==> src/rtl/gf2m_mul_inv_seq.sv <==
// gf2m_mul_inv_seq: iterative GF(2^W) multiply / inverse engine (polynomial basis).
// One MSB-first shift-and-add step per clock. Multiply takes W steps; inverse
// is W-1 rounds of (square, multiply-accumulate), i.e. 2*(W-1)*W steps.
//
// Ports:
//   clk    in   clock, all state changes on the rising edge
//   rst    in   synchronous active-high reset
//   start  in   request, sampled only while idle
//   mode   in   0 = y = a*b, 1 = y = a^(2^W-2) (inverse), sampled with start
//   a      in   operand A, latched on the accepted start
//   b      in   operand B, latched on the accepted start (unused for inverse)
//   busy   out  high from the accepting edge until the completion edge
//   done   out  one-cycle completion pulse
//   y      out  result register, holds until the next completion
module gf2m_mul_inv_seq #(
  parameter int unsigned  W    = 8,
  parameter logic [W:0]   POLY = 9'h1F5
) (
  input  logic         clk,
  input  logic         rst,
  input  logic         start,
  input  logic         mode,
  input  logic [W-1:0] a,
  input  logic [W-1:0] b,
  output logic         busy,
  output logic         done,
  output logic [W-1:0] y
);

  localparam int unsigned CW = $clog2(W);
  localparam logic [CW-1:0] LAST_STEP = CW'(W - 1);
  localparam logic [CW-1:0] LAST_PASS = CW'(W - 2);

  typedef enum logic [1:0] {
    S_IDLE = 2'd0,
    S_MUL  = 2'd1,
    S_SQR  = 2'd2,
    S_PRD  = 2'd3
  } state_t;

  state_t        state_q, state_d;
  logic [W-1:0]  a_q, a_d;
  logic [W-1:0]  acc_q, acc_d;
  logic [W-1:0]  mul_q, mul_d;   // multiplier bits, consumed from the MSB
  logic [W-1:0]  r_q, r_d;       // running inverse product
  logic [W-1:0]  s_q, s_d;       // a^(2^k)
  logic [CW-1:0] cnt_q, cnt_d;
  logic [CW-1:0] pass_q, pass_d;
  logic [W-1:0]  y_q, y_d;
  logic          busy_q, busy_d;
  logic          done_q, done_d;

  logic [W-1:0]  x_op;
  logic [W-1:0]  step;
  logic          last_step;

  assign busy = busy_q;
  assign done = done_q;
  assign y    = y_q;

  // State and datapath registers
  always_ff @(posedge clk) begin
    if (rst) begin
      state_q <= S_IDLE;
      a_q     <= '0;
      acc_q   <= '0;
      mul_q   <= '0;
      r_q     <= '0;
      s_q     <= '0;
      cnt_q   <= '0;
      pass_q  <= '0;
      y_q     <= '0;
      busy_q  <= 1'b0;
      done_q  <= 1'b0;
    end else begin
      state_q <= state_d;
      a_q     <= a_d;
      acc_q   <= acc_d;
      mul_q   <= mul_d;
      r_q     <= r_d;
      s_q     <= s_d;
      cnt_q   <= cnt_d;
      pass_q  <= pass_d;
      y_q     <= y_d;
      busy_q  <= busy_d;
      done_q  <= done_d;
    end
  end

  // Next-state, step datapath and outputs
  always_comb begin
    state_d = state_q;
    a_d     = a_q;
    acc_d   = acc_q;
    mul_d   = mul_q;
    r_d     = r_q;
    s_d     = s_q;
    cnt_d   = cnt_q;
    pass_d  = pass_q;
    y_d     = y_q;
    busy_d  = busy_q;
    done_d  = 1'b0;

    // Multiplicand for the current phase; the multiplier is always mul_q
    case (state_q)
      S_MUL:   x_op = a_q;
      S_SQR:   x_op = s_q;
      S_PRD:   x_op = r_q;
      default: x_op = '0;
    endcase

    // acc*x + bit*x with reduction of the bit shifted out of position W-1
    step = {acc_q[W-2:0], 1'b0}
         ^ (acc_q[W-1] ? POLY[W-1:0] : '0)
         ^ (mul_q[W-1] ? x_op : '0);
    last_step = (cnt_q == LAST_STEP);

    case (state_q)
      S_IDLE: begin
        if (start) begin
          a_d    = a;
          acc_d  = '0;
          cnt_d  = '0;
          pass_d = '0;
          busy_d = 1'b1;
          if (mode) begin
            r_d     = W'(1);
            s_d     = a;
            mul_d   = a;
            state_d = S_SQR;
          end else begin
            mul_d   = b;
            state_d = S_MUL;
          end
        end
      end

      S_MUL: begin
        acc_d = step;
        mul_d = mul_q << 1;
        cnt_d = last_step ? '0 : cnt_q + CW'(1);
        if (last_step) begin
          y_d     = step;
          done_d  = 1'b1;
          busy_d  = 1'b0;
          state_d = S_IDLE;
        end
      end

      S_SQR: begin
        acc_d = step;
        mul_d = mul_q << 1;
        cnt_d = last_step ? '0 : cnt_q + CW'(1);
        if (last_step) begin
          // New square becomes the multiplier of the following product pass
          s_d     = step;
          mul_d   = step;
          acc_d   = '0;
          state_d = S_PRD;
        end
      end

      S_PRD: begin
        acc_d = step;
        mul_d = mul_q << 1;
        cnt_d = last_step ? '0 : cnt_q + CW'(1);
        if (last_step) begin
          r_d   = step;
          acc_d = '0;
          if (pass_q == LAST_PASS) begin
            y_d     = step;
            done_d  = 1'b1;
            busy_d  = 1'b0;
            state_d = S_IDLE;
          end else begin
            pass_d  = pass_q + CW'(1);
            mul_d   = s_q;
            state_d = S_SQR;
          end
        end
      end

      default: state_d = S_IDLE;
    endcase
  end

endmodule
==> config.mk <==
export PLATFORM = ihp-sg13g2
export DESIGN_NAME = gf2m_mul_inv_seq
export DESIGN_NICKNAME = d
export VERILOG_FILES = /design/src/rtl/gf2m_mul_inv_seq.sv
export SDC_FILE = /design/constraint.sdc
export NUM_CORES = 1
export LEC_CHECK = 0
export ABC_AREA = 1
export BUFFER_PORTS_ARGS = -buffer_cell sg13g2_buf_4
export CAP_MARGIN = 30
export CORE_MARGIN = 24
export CORE_UTILIZATION = 50
export DETAILED_ROUTE_END_ITERATION = 6
export PLACE_DENSITY = 0.73
export SYNTH_ARGS = -nofsm -noshare
export SYNTH_HDL_FRONTEND = slang
export SYNTH_SLANG_ARGS = --single-unit
==> constraint.sdc <==
create_clock -name clk -period 1.5 [get_ports clk]
set_input_delay 0.3 -clock clk [delete_from_list [all_inputs] [get_ports clk]]
set_output_delay 0.3 -clock clk [all_outputs]
set_load 0.05 [all_outputs]
======== Word level (Yosys, flattened, before mapping) ========
Cells that the tools add are included.
storage, ports and cells
  flip-flop bits (word level) ............. 58
  bits in latches ......................... 0
  RAM bits ................................ 0
  ROM bits ................................ 0
  input bits .............................. 20
  output and inout bits ................... 10
  logic and storage cells ................. 85
  memories kept ........................... 0
cells by class
  add/sub/neg operators ................... 2
  multiply operators ...................... 0
  div/mod/pow operators ................... 0
  magnitude comparators ................... 0
  equality and inequality tests ........... 12
  shift-type cells ........................ 0
  multiplexer cells ....................... 44
  bitwise logic cells ..................... 2
  reductions and logical operators ........ 14
operators with widths
  kind                                                             count
  8-bit two-way mux                                                16
  8-bit one-hot mux with 2 select lines                            3
  8-bit one-hot mux with 3 select lines                            2
  8-bit one-hot mux with 4 select lines                            1
  4-bit AND reduction                                              5
  8-bit bitwise XOR                                                2
  2-bit != test, second input constant                             7
  2-bit two-way mux                                                6
  3-bit two-way mux                                                4
  3-bit one-hot mux with 2 select lines                            2
  2-bit one-hot mux with 4 select lines                            1
  1-bit two-way mux                                                7
  3-bit by 1-bit adder with 3-bit output, second input constant    2
  3-bit == test, second input constant                             2
  2-bit nonzero test                                               3
  5-bit AND reduction                                              1
  2-bit == test, second input constant                             2
  1-bit one-hot mux with 3 select lines                            1
  3-bit nonzero test                                               1
  3-bit OR reduction                                               1
  2-bit by 1-bit == test with 1-bit output, second input constant  1
  2-bit zero test                                                  1
  1-bit one-hot mux with 2 select lines                            1
  2-bit AND reduction                                              1
  2-bit OR reduction                                               1

======== Depth between registers and ports, before layout ========
Gate-level depths: netlist (run 1).
  word-level depth ........................ 7
  depth in mapped cells ................... 11
  gate-level depth less buffers ........... 10

======== Worst setup path before layout (run 1) ========
No wires, ideal clock.
  path kind ............................... reg2reg
  start ................................... register cnt_q[0]
  end ..................................... register r_q[1]
  library setup time ...................... 0.126 ns
  data arrival time ....................... 0.959 ns
  required time ........................... 1.374 ns
  path slack .............................. 0.414 ns
  stages on the path, launching flop included .. 11
  path buffers ............................ 0
  clock period less this slack ............ 1.086 ns
  path through ............................ dfrbpq_1 nand2_2 inv_2 nand2_2 o21ai_1 inv_2 nor3_2 nand2_2 inv_4 nand2_2 a21oi_2
between the ends
  cells in the longest elaborated chain, start to end .. 3
RTL lines
  what                                  RTL line  RTL
  start, declared                       47        logic [CW-1:0] cnt_q, cnt_d;
  start signal, assigned                82        cnt_q <= cnt_d;
  3-bit == test                         116       last_step = (cnt_q == LAST_STEP);
  2-bit != test (no source line)        -
  4-bit AND reduction (no source line)  -
  end signal, assigned                  80        r_q <= r_d;
  end, declared                         45        logic [W-1:0] r_q, r_d;
Every way passes these cells.
A chain may end at the register's enable or synchronous reset.

======== Worst setup path in the final report (run 1) ========
  start ................................... register state_q[0]
  end ..................................... register mul_q[3]
between the ends
  cells in the longest elaborated chain, start to end .. 6
  elaborated cells between the ends (all ways) .. 10
  classes of those cells .................. eq/ne (4); mux (4); bitwise (1); reduce/logical (1)
RTL lines
  what                                                                       RTL line  RTL
  start, declared                                                            41        state_t state_q, state_d;
  start signal, assigned                                                     76        state_q <= state_d;
  2-bit == test or 2-bit by 1-bit == test with 1-bit output (tied branches)  105, 118
  8-bit one-hot mux with 3 select lines                                      105       case (state_q)
  8-bit two-way mux                                                          115       ^ (mul_q[W-1] ? x_op : '0);
  8-bit bitwise XOR                                                          115
  8-bit two-way mux                                                          154       if (last_step) begin
  8-bit one-hot mux with 4 select lines                                      118       case (state_q)
  end signal, assigned                                                       79        mul_q <= mul_d;
  end, declared                                                              44        logic [W-1:0] mul_q, mul_d;
Several ways; a longest one is shown, not always the timed one.

==> impl_results.md, run 1 <==
- Sw Pwr: 1.44 mW
- Main synth FF type: dfrbpq_1
- Synth unique cells: 26
- Layout Skew: 0.00517 ns
- Clock-pin slew of the registers on the worst-case setup and hold paths: 0.03 ns
- Failing checks: fanout limit
- YS warnings: 1
- Clock Sinks: 58
- Number of hold buffers added after CTS: 0
- Initial antenna violation count: 0
- Metal2 wire length: 6.55 mm
- Critical path's top delay family: simple AND/OR/NAND/NOR gates
- CTS tree: done
- Boundary Pins: 30
- Wire length on Metal3: 4.77 mm
- Ordered list of cells on the worst path: buf_2 -> inv_1 -> buf_1 -> nand3_1 -> nand3_1 -> nand2_1 -> nand2_1 -> nand3_1 -> nand2_1 -> nand2_1 -> a21oi_1
- Critical Path Slowest Stage Cell: dfrbpq_1
- Status: finished with violations
- Max Freq: 739 MHz
- Syn_area_per_cell: 14.1 µm²
- Share of layout cells above drive strength 1: 0.147
- Relative slew slack: 0.832
- Slew Limit Fails: 0
- Lkg Pwr: 295 nW
- H-tree Lvls: 4
- Row cnt: 28
- CTS Buffer Depth: 2
- Starting Density: 0.516
- Die area: 24,600 µm²
- Layout net count: 560
- Post-DRT Antenna Nets: 0
- Post-synthesis sequential area ratio: 0.480
- Drt pass-1 iters: 4
- Tap Cells: 0
- Grt Metal2 use: 0.190
- Mapped cell area: 5920 µm²
- Grt Metal4 use: 0.00112
- Final GP Congestion: 0.457
- Crit-path max FO: 8
- Period utilization: 0.902
- Root Buffer: buf_4
- Max-fanout violation count: 1
- Post-CTS setup buffers: 0
- Metal4 Wirelength: 577 µm
- Comb pwr share: 0.228
- # setup viols final: 0
- Peak supply drop: 11,500 µV
- Worst min-delay path category: in2reg
- CP peak stage delay: 0.23 ns
- CP Launch Type: flip-flop
- Critical path class: reg2reg
- Synth Instances: 419
- Register bit count reported by yosys: 58
- Metal3 usage: 0.105
- Worst Tran Pin Value: 0.422 ns
- Input/output buffers: 29
- Switching Fraction: 0.280
- Worst EP required: 1.70 ns
- Die span in y: 157 µm
- WP data arrival: 1.56 ns
- DRC violations left: 0
- Fin cells: 544
- Vias per cell: 5.65
- Via Count: 3,074
- Post-cts resize count: 0
- ANT cells: 0
- Setup TNS: 0 ns
- RSZ-0062 raised after global routing: no
- Cell mode on critical path: nand2_1
- Die width: 157 µm
- Top Usage Layer GRT: Metal2
- First-pass GRT wire length: 19.6 mm
- Worst-Skew Late Latency: 0.33 ns
- Placed Instances: 521
- Global route overflow: 0
- Type of destination of the critical path: flip-flop
- Fin. Hold Viols: 0
- Total wire length: 11.9 mm
- Power Total: 5.16 mW
- Crit path buf inv count: 3
- Max Cap Viol: 0
- Sequential share of power: 0.524
- Num CTS Buffers: 17
- Minimum period implied by the final worst setup slack: 1.35 ns
- Largest net degree at the start of global routing: 17
- Design internal power: 3.72 mW
- Overall routing resource usage: 0.0715
- Pwr per Cell Area: 708 nW/µm²
- Fin util: 0.634
- First DRT Iteration DRCs: 162
- Vias in the first global route: 3,186
- DR WL/cell: 21.9 µm
- Area Overhead vs Synth: 22.9%
- Clk pwr share: 0.248
- Post-DP HPWL: 9.50 mm
- Core area: 11,500 µm²
[path summary, 6_finish.rpt]
path | startpoint | endpoint | slack [ns] | cells past startpoint
worst max-delay path | state_q[0]$_SDFFE_PP0P_ | mul_q[3]$_SDFFE_PP0P_ | 0.15 | 11
worst min-delay path | rst | state_q[1]$_SDFFE_PP0P_ | 0.13 | 2
worst max register to register | state_q[0]$_SDFFE_PP0P_ | mul_q[3]$_SDFFE_PP0P_ | 0.15 | 11
worst min register to register | a_q[7]$_SDFFE_PP0P_ | a_q[7]$_SDFFE_PP0P_ | 0.29 | 2
[cells in the mapped netlist (2+ instances only)]
library cell  number  area (µm²)
nand2_1           88         639
inv_1             36         196
xor2_1             6        87.1
inv_4              3        32.7
nor2_1            10        72.6
nor2b_1            2        18.1
inv_2              5        36.3
buf_1             15         109
buf_2              2        18.1
dfrbpq_1          58        2840
and2_1             8        72.6
a21oi_1           50         454
nand2_2           12         131
nor2_2             3        32.7
o21ai_1           43         390
nand3_1           57         517
nand4_1            2        21.8
a21oi_2            7         102
nor3_1             2        18.1
a22oi_1            4        43.4
[metrics by stage]
stage / cell area (µm²) / setup slack (ns) / hold slack (ns)
global placement: 6860 / 0.195 / 0.289
detailed placement: 6860 / 0.171 / 0.290
floorplan: 6340 / 0.414 / 0.266
global route: 7280 / 0.0343 / 0.104
finish: 7280 / 0.148 / 0.130
CTS: 7280 / 0.158 / 0.124
[kinds of logic (layout without fill, tap and decap cells)]
family,after synthesis,count (layout),share of synthesized area
simple gates,185,185,0.260
compound gates,106,106,0.171
buf+inv,63,131,0.0732
flops,58,58,0.480
xor+xnor,6,6,0.0147
other cells,1,58,0.00123
[flip-flops by register name (all words and copies together) (netlist names), 3 cells and up]
name	flops
a_q	8
acc_q	8
mul_q	8
r_q	8
s_q	8
y	8
cnt_q	3
pass_q	3
[area by class of cell]
class / count / area [µm²]
inverters: 45 / 283
clock buffers: 17 / 392
multi-input cells: 297 / 2640
repair buffers: 63 / 671
fillers: 632 / 4200
clock inverters: 6 / 32.7
flip-flops and latches: 58 / 2840
tie cells: 58 / 421
[cells in the final DEF (no fill, tap or decap)]
cell type  count
dfrbpq_1      58
inv_2          5
nor2_2         3
tiehi         58
o21ai_1       43
a21oi_1       50
nand2_2       12
nand3_1       57
buf_4         30
nand2_1       88
a221oi_1       1
buf_1         32
inv_8          1
buf_2          2
nor3_1         2
inv_4          3
inv_1         42
nor2_1        10
and2_1         8
nor3_2         1
a22oi_1        4
a21o_1         1
nor2b_1        2
xor2_1         6
a21oi_2        7
buf_8         16
nand4_1        2
[power by group through the flow]
stage	registers (mW)	clock network [mW]	logic, mW
after floorplan	2.67	0	0.823
after global placement	2.72	0	1.12
after detailed placement	2.73	0	1.16
after CTS	2.71	1.30	1.17
after global routing	2.73	1.38	1.32
final	2.70	1.28	1.18
[per-layer routing]
metal,part of all wire,vias up
Metal1,-,1627
Metal2,0.55,1350
Metal4,0.048,0
Metal3,0.40,97
Metal5,0,-
Power figures use the tool's default switching activity.
==> inputs of run 2 (changes only) <==
==> constraint.sdc (replaced) <==
create_clock -name clk -period 1.5 [get_ports clk]
set_input_delay 0.15 -clock clk [delete_from_list [all_inputs] [get_ports clk]]
set_output_delay 0.15 -clock clk [all_outputs]
set_load 0.05 [all_outputs]
==> run 2 against run 1 <==
The flow still finishes with violations (fanout limit). Sequential power barely moved. Die area stayed put. Setup slack gained 0.0054 ns. Clock skew decreased by 0.0033 ns.
==> impl_results.md, run 2 (synthesized netlist as in run 1, its figures left out) <==
- Reg2Reg Depth: 10 (-1)
- Slew Limit Fails: 0 (unchanged)
- Status: finished with violations
- Critical Path Slowest Stage Cell: dfrbpq_1
- Fin. Hold Viols: 0 (unchanged)
- Worst Setup EP: mul_q[3]$_SDFFE_PP0P_
- Pwr per Cell Area: 705 nW/µm² (-0.42%)
- Row cnt: 28 (unchanged)
- Wire length on Metal3: 4.69 mm (-1.7%)
- CTS tree: done
- Post-cts resize count: 0 (unchanged)
- Peak supply drop: 8970 µV (-22%)
- Reg-to-reg endpoint: mul_q[3]$_SDFFE_PP0P_
- Num CTS Buffers: 17 (unchanged)
- Tap Cells: 0 (unchanged)
- Worst setup path startpoint: state_q[0]$_SDFFE_PP0P_
- Setup TNS: 0 ns (unchanged)
- CTS Buffer Depth: 2 (unchanged)
- Post-DRT Antenna Nets: 0 (unchanged)
- Final GP Congestion: 0.456 (-0.18%)
- Period utilization: 0.898 (-0.00363)
- Boundary Pins: 30 (unchanged)
- Initial antenna violation count: 0 (unchanged)
- R2R Path Start: state_q[0]$_SDFFE_PP0P_
- Max Freq: 742 MHz (+0.40%)
- Dpl ws: 0.189 ns (+0.0178 ns)
- Fin util: 0.636 (+0.00142)
- Reg-to-reg slack, setup: 0.15 ns (about the same)
- Lkg Pwr: 292 nW (-1.2%)
- CP peak stage delay: 0.24 ns (about the same)
- Input/output buffers: 29 (unchanged)
- Overall routing resource usage: 0.0677 (-0.00372)
- Root Buffer: buf_4
- Failing checks: fanout limit
- Clock-pin slew of the registers on the worst-case setup and hold paths: 0.03 ns (about the same)
- Layout Skew: 0.00189 ns (-0.00329 ns)
- Fillers: 639 (+1.1%)
- Max-fanout violation count: 1 (unchanged)
- Vias per cell: 5.56 (-1.6%)
- Cell mode on critical path: nand2_1
- H-tree Lvls: 4 (unchanged)
- Drt pass-1 iters: 4 (unchanged)
- Area Overhead vs Synth: 23.2%
- Relative slew slack: 0.840 (+0.00835)
- Commonest non-fill, non-tap cell in the layout: nand2_1
- Worst Tran Pin Value: 0.401 ns (-0.0209 ns)
- Largest net degree at the start of global routing: 17 (unchanged)
- Metal2 wire length: 6.46 mm (-1.4%)
- Via Count: 3,031 (-1.4%)
- Critical path class: reg2reg
- ANT cells: 0 (unchanged)
- Clock Sinks: 58 (unchanged)
- DRC violations left: 0 (unchanged)
- PnR worst setup slack: 0.153 ns (+0.00544 ns)
- Die span in y: 157 µm (unchanged)
- Die width: 157 µm (unchanged)
- Metal4 Wirelength: 335 µm (-42%)
- First-pass GRT wire length: 18.8 mm (-4.2%)
- Worst min-delay path category: in2reg
- Vias in the first global route: 3,127 (-1.9%)
- Starting Density: 0.516 (unchanged)
- WP data arrival: 1.55 ns (about the same)
- Type of destination of the critical path: flip-flop
- Share of layout cells above drive strength 1: 0.147 (-0.000270)
- Total wire length: 11.5 mm (-3.5%)
- Core area: 11,500 µm² (unchanged)
- Worst-Skew Late Latency: 0.33 ns (about the same)
- Ordered list of cells on the worst path: buf_2 -> buf_1 -> nand3_1 -> nand3_1 -> nand2_1 -> nand2_1 -> nand3_1 -> nand2_1 -> nand2_1 -> a21oi_1
- First DRT Iteration DRCs: 226 (+40%)
- Max Cap Viol: 0 (unchanged)
- DR WL/cell: 21.1 µm (-3.7%)
- Most frequent cells in the layout: nand2_1 (88), dfrbpq_1 (58), tiehi (58), nand3_1 (57), a21oi_1 (50)
- Minimum period implied by the final worst setup slack: 1.35 ns (-0.00544 ns)
- Global route overflow: 0 (unchanged)
- Post-DP HPWL: 9.14 mm (-3.7%)
- RSZ-0062 raised after global routing: no
- Placed Instances: 521 (unchanged)
- Crit-path max FO: 8 (unchanged)
- # setup viols final: 0 (unchanged)
- Fin cells: 545 (+0.18%)
- Worst EP required: 1.70 ns (about the same)
- CP Launch Type: flip-flop
- Layout net count: 561 (+0.18%)
- Die area: 24,600 µm² (unchanged)
## run 2: per-stage QoR
| step | power (mW) | hold WS (ns) | area (µm²) |
|---|---|---|---|
| floorplan | 3.49 | 0.238 | 6340 |
| global placement | 3.84 | 0.289 | 6860 |
| detailed placement | 3.87 | 0.286 | 6860 |
| CTS | 5.15 | 0.0345 | 7300 |
| global route | 5.42 | 0.0235 | 7300 |
| finish | 5.15 | 0.0403 | 7300 |
## run 2: routing by layer
layer   share of wire  vias to the layer above  track usage
Metal5              0                        -            0
Metal4          0.029                        0            0
Metal3           0.41                       67        0.100
Metal2           0.56                     1333        0.180
Metal1              -                     1631            -
## run 2: layout make-up
type	count	area, µm²	area share
Clock inverter	6	32.7	0.00447
Clock buffer	17	392	0.0537
Sequential cell	58	2840	0.389
Tie cell	58	421	0.0577
Timing Repair Buffer	64	688	0.0942
Multi-Input combinational cell	297	2640	0.362
Inverter	45	283	0.0388
## run 2: how the worst min path moves through the flow
stage / start / to / slack, ns / cells after the start
after detailed placement: busy$_SDFFE_PP0P_ / busy$_SDFFE_PP0P_ / 0.29 / 2
after floorplan: rst / done$_SDFF_PP0_ / 0.24 / 1
after CTS: a[7] / a_q[7]$_SDFFE_PP0P_ / 0.03 / 3
after global placement: a_q[2]$_SDFFE_PP0P_ / a_q[2]$_SDFFE_PP0P_ / 0.29 / 2
after global routing: a[6] / a_q[6]$_SDFFE_PP0P_ / 0.02 / 3
final: a[5] / s_q[5]$_SDFFE_PP0P_ / 0.04 / 3
## run 2: timing repair
| action | CTS | global route |
|---|---|---|
| setup buffers | 0 | 0 |
| hold buffers | 1 | 0 |
| endpoints found under the setup margin | 0 | 0 |
| endpoints found under the hold margin | 4 | 0 |
## run 2: critical path, delay by kind of cell (launching register included)
kind / cells / cell delay [ns]
AO/OA/AOI/OAI: 1 / 0.07
buffers and inverters: 2 / 0.33
flip-flops: 1 / 0.24
AND/OR/NAND/NOR: 7 / 0.57
## run 2: report_power, final
group | switching (mW) | internal, mW
clock network | 0.454 | 0.814
registers | 0.174 | 2.53
logic | 0.802 | 0.370
total | 1.43 | 3.72
==> inputs of run 3 (changes only) <==
--- a/config.mk
+++ b/config.mk
@@ -9,9 +9,10 @@
 export BUFFER_PORTS_ARGS = -buffer_cell sg13g2_buf_4
 export CAP_MARGIN = 30
 export CORE_MARGIN = 24
-export CORE_UTILIZATION = 50
+export CORE_UTILIZATION = 55
 export DETAILED_ROUTE_END_ITERATION = 6
-export PLACE_DENSITY = 0.73
+export PLACE_DENSITY = 0.79
+export RECOVER_POWER = 100
 export SYNTH_ARGS = -nofsm -noshare
 export SYNTH_HDL_FRONTEND = slang
 export SYNTH_SLANG_ARGS = --single-unit
==> constraint.sdc (replaced) <==
create_clock -name clk -period 1.3 [get_ports clk]
set_input_delay 0.13 -clock clk [delete_from_list [all_inputs] [get_ports clk]]
set_output_delay 0.13 -clock clk [all_outputs]
set_load 0.05 [all_outputs]
==> run 3 against run 2 <==
Register-to-register slack got worse by 0.05 ns. Largest power group unchanged. Critical path depth stayed put. Die area fell by 6.4%. Utilization increased by 7.9 points. Sequential share of layout area rose by 0.13 points. Critical endpoint is now r_q[2]$_SDFFE_PP0P_. Global-route usage rose by 0.54 points. First-iteration DRC count rose by 2.2%. The run still ends with fanout limit unresolved.
==> impl_results.md, run 3 (synthesized netlist as in run 1, its figures left out) <==
- Share of layout cells above drive strength 1: 0.141 (-0.00576)
- Failing checks: fanout limit
- Wire length on Metal3: 5.19 mm (+11%)
- Vias per cell: 5.62 (+1.1%)
- CTS tree: done
- Worst-Skew Late Latency: 0.33 ns (about the same)
- Num CTS Buffers: 17 (unchanged)
- Final GP Congestion: 0.474 (+3.8%)
- R2R Path Start: cnt_q[0]$_SDFFE_PP0P_
- Root Buffer: buf_4
- Dpl ws: 0.0360 ns (-0.153 ns)
- Sequential share of power: 0.517 (-0.009)
- Clock-pin slew of the registers on the worst-case setup and hold paths: 0.03 ns (about the same)
- Boundary Pins: 30 (unchanged)
- Overall routing resource usage: 0.0731 (+0.00538)
- Sw Pwr: 1.68 mW (+17%)
- Initial antenna violation count: 0 (unchanged)
- Metal4 Wirelength: 668 µm (+99%)
- PnR worst setup slack: 0.0998 ns (-0.0532 ns)
- Total wire length: 12.0 mm (+4.9%)
- DRC violations left: 0 (unchanged)
- ANT cells: 0 (unchanged)
- Critical Path Slowest Stage Cell: dfrbpq_1
- First-pass GRT wire length: 19.1 mm (+1.5%)
- Vias in the first global route: 3,061 (-2.1%)
- Post-DRT Antenna Nets: 0 (unchanged)
- Largest net degree at the start of global routing: 17 (unchanged)
- Reg2Reg Depth: 10 (unchanged)
- Layout net count: 562 (+0.18%)
- Most frequent cells in the layout: nand2_1 (93), tiehi (58), nand3_1 (57), dfrbpq_1 (56), a21oi_1 (49)
- H-tree Lvls: 4 (unchanged)
- WP data arrival: 1.41 ns (-0.14 ns)
- Reg-to-reg endpoint: r_q[2]$_SDFFE_PP0P_
- Minimum period implied by the final worst setup slack: 1.20 ns (-0.147 ns)
- Metal2 wire length: 6.19 mm (-4.2%)
- Peak supply drop: 8150 µV (-9.2%)
- Max-fanout violation count: 1 (unchanged)
- Worst Tran Pin Value: 0.378 ns (-0.0223 ns)
- Core area: 10,200 µm² (-11%)
- Fillers: 536 (-16%)
- Worst EP required: 1.51 ns (-0.19 ns)
- Type of destination of the critical path: flip-flop
- Ordered list of cells on the worst path: nand2_2 -> inv_1 -> nand2_2 -> o21ai_1 -> inv_2 -> nor3_2 -> nand2_2 -> inv_4 -> nand2_1 -> a21oi_2
- Pwr per Cell Area: 827 nW/µm² (+17%)
- Global route overflow: 0 (unchanged)
- Commonest non-fill, non-tap cell in the layout: nand2_1
- CP peak stage delay: 0.23 ns (about the same)
- Crit-path max FO: 8 (unchanged)
- Worst min-delay path category: in2reg
- Die span in y: 152 µm (-3.2%)
- Clk pwr share: 0.244 (-0.002)
- CTS Buffer Depth: 2 (unchanged)
- Die width: 152 µm (-3.2%)
- Via Count: 3,070 (+1.3%)
- Starting Density: 0.581 (+0.0654)
- Switching Fraction: 0.279 (+0.000852)
- Power Total: 6.03 mW (+17%)
- Fin. Hold Viols: 0 (unchanged)
- Post-DP HPWL: 9.62 mm (+5.2%)
- Relative slew slack: 0.849 (+0.00890)
- Area Overhead vs Synth: 23.0%
- Clock Sinks: 58 (unchanged)
- DR WL/cell: 22.1 µm (+4.7%)
- First DRT Iteration DRCs: 231 (+2.2%)
- Critical path class: reg2reg
- WHS: 0.0165 ns (-0.0238 ns)
- Lkg Pwr: 212 nW (-27%)
- Drt pass-1 iters: 4 (unchanged)
- Die area: 23,000 µm² (-6.4%)
- # setup viols final: 0 (unchanged)
- Max Freq: 833 MHz (+12%)
- Row cnt: 26 (-7.1%)
- Setup TNS: 0 ns (unchanged)
- Design internal power: 4.35 mW (+17%)
- Worst Setup EP: r_q[2]$_SDFFE_PP0P_
- Input/output buffers: 29 (unchanged)
- Reg-to-reg slack, setup: 0.1 ns (-0.05 ns)
- Period utilization: 0.923 (+0.0252)
- Status: finished with violations
- RSZ-0062 raised after global routing: no
- Slew Limit Fails: 0 (unchanged)
- Worst setup path startpoint: cnt_q[0]$_SDFFE_PP0P_
- Max Cap Viol: 0 (unchanged)
- Layout Skew: 0.00385 ns (+0.00196 ns)
- Cell mode on critical path: nand2_2
- Comb pwr share: 0.239 (+0.011)
- Tap Cells: 0 (unchanged)
- CP Launch Type: flip-flop
## run 3: changes by cell type in the layout (fill, tap and decap cells not counted), sizes merged
cell / before / now
buf: 80 / 81
## run 3: power by group through the flow
stage	clock network [mW]	logic [mW]	registers, mW
6_report	1.47	1.44	3.11
5_1_grt	1.59	1.60	3.15
4_1_cts	1.49	1.42	3.11
3_5_place_dp	0	1.41	3.14
3_3_place_gp	0	1.37	3.12
2_1_floorplan	0	0.950	3.08
## run 3: worst min path at each step
stage,cells past startpoint,start,slack [ns],to
3_5_place_dp,2,rst,0.29,state_q[1]$_SDFFE_PP0P_
6_report,3,a[0],0.02,a_q[0]$_SDFFE_PP0P_
3_3_place_gp,2,y[1]$_SDFFE_PP0P_,0.29,y[1]$_SDFFE_PP0P_
4_1_cts,3,a[0],0.01,a_q[0]$_SDFFE_PP0P_
5_1_grt,3,a[3],0.006,a_q[3]$_SDFFE_PP0P_
2_1_floorplan,1,rst,0.22,done$_SDFF_PP0_
## run 3: cell type report
| cell class | count | area (µm²) | area share |
|---|---|---|---|
| Clock buffer | 17 | 392 | 0.0538 |
| Clock inverter | 6 | 32.7 | 0.00448 |
| Inverter | 45 | 285 | 0.0391 |
| Multi-Input combinational cell | 297 | 2630 | 0.361 |
| Sequential cell | 58 | 2840 | 0.391 |
| Tie cell | 58 | 421 | 0.0578 |
| Timing Repair Buffer | 65 | 680 | 0.0934 |
## run 3: per-layer routing
metal   vias to the layer above  share of wire  global-route usage
Metal2                     1349           0.51               0.182
Metal3                       91           0.43               0.115
Metal5                        -              0                   0
Metal4                        0          0.055             0.00310
Metal1                     1630              -                   -
## run 3: critical path, delay by kind of cell, from the launching register on
family	cells	cell delay (ns)
AOI/OAI and AO/OA	2	0.22
and+or+nand+nor	5	0.46
DFF	1	0.23
buffers and inverters	3	0.17
## run 3: through the flow
step	instance area, µm²	cells	util
after floorplan	6340	476	-
after global placement	6910	521	0.678
after detailed placement	6910	521	0.678
after CTS	7350	545	0.721
after global routing	7280	546	0.715
final	7280	546	0.715
## run 3: timing repair
action	in CTS	in global routing
setup endpoints to repair	0	17
endpoints found under the hold margin	4	0
hold buffers	1	0
setup buffers	0	1
resized for setup	0	10
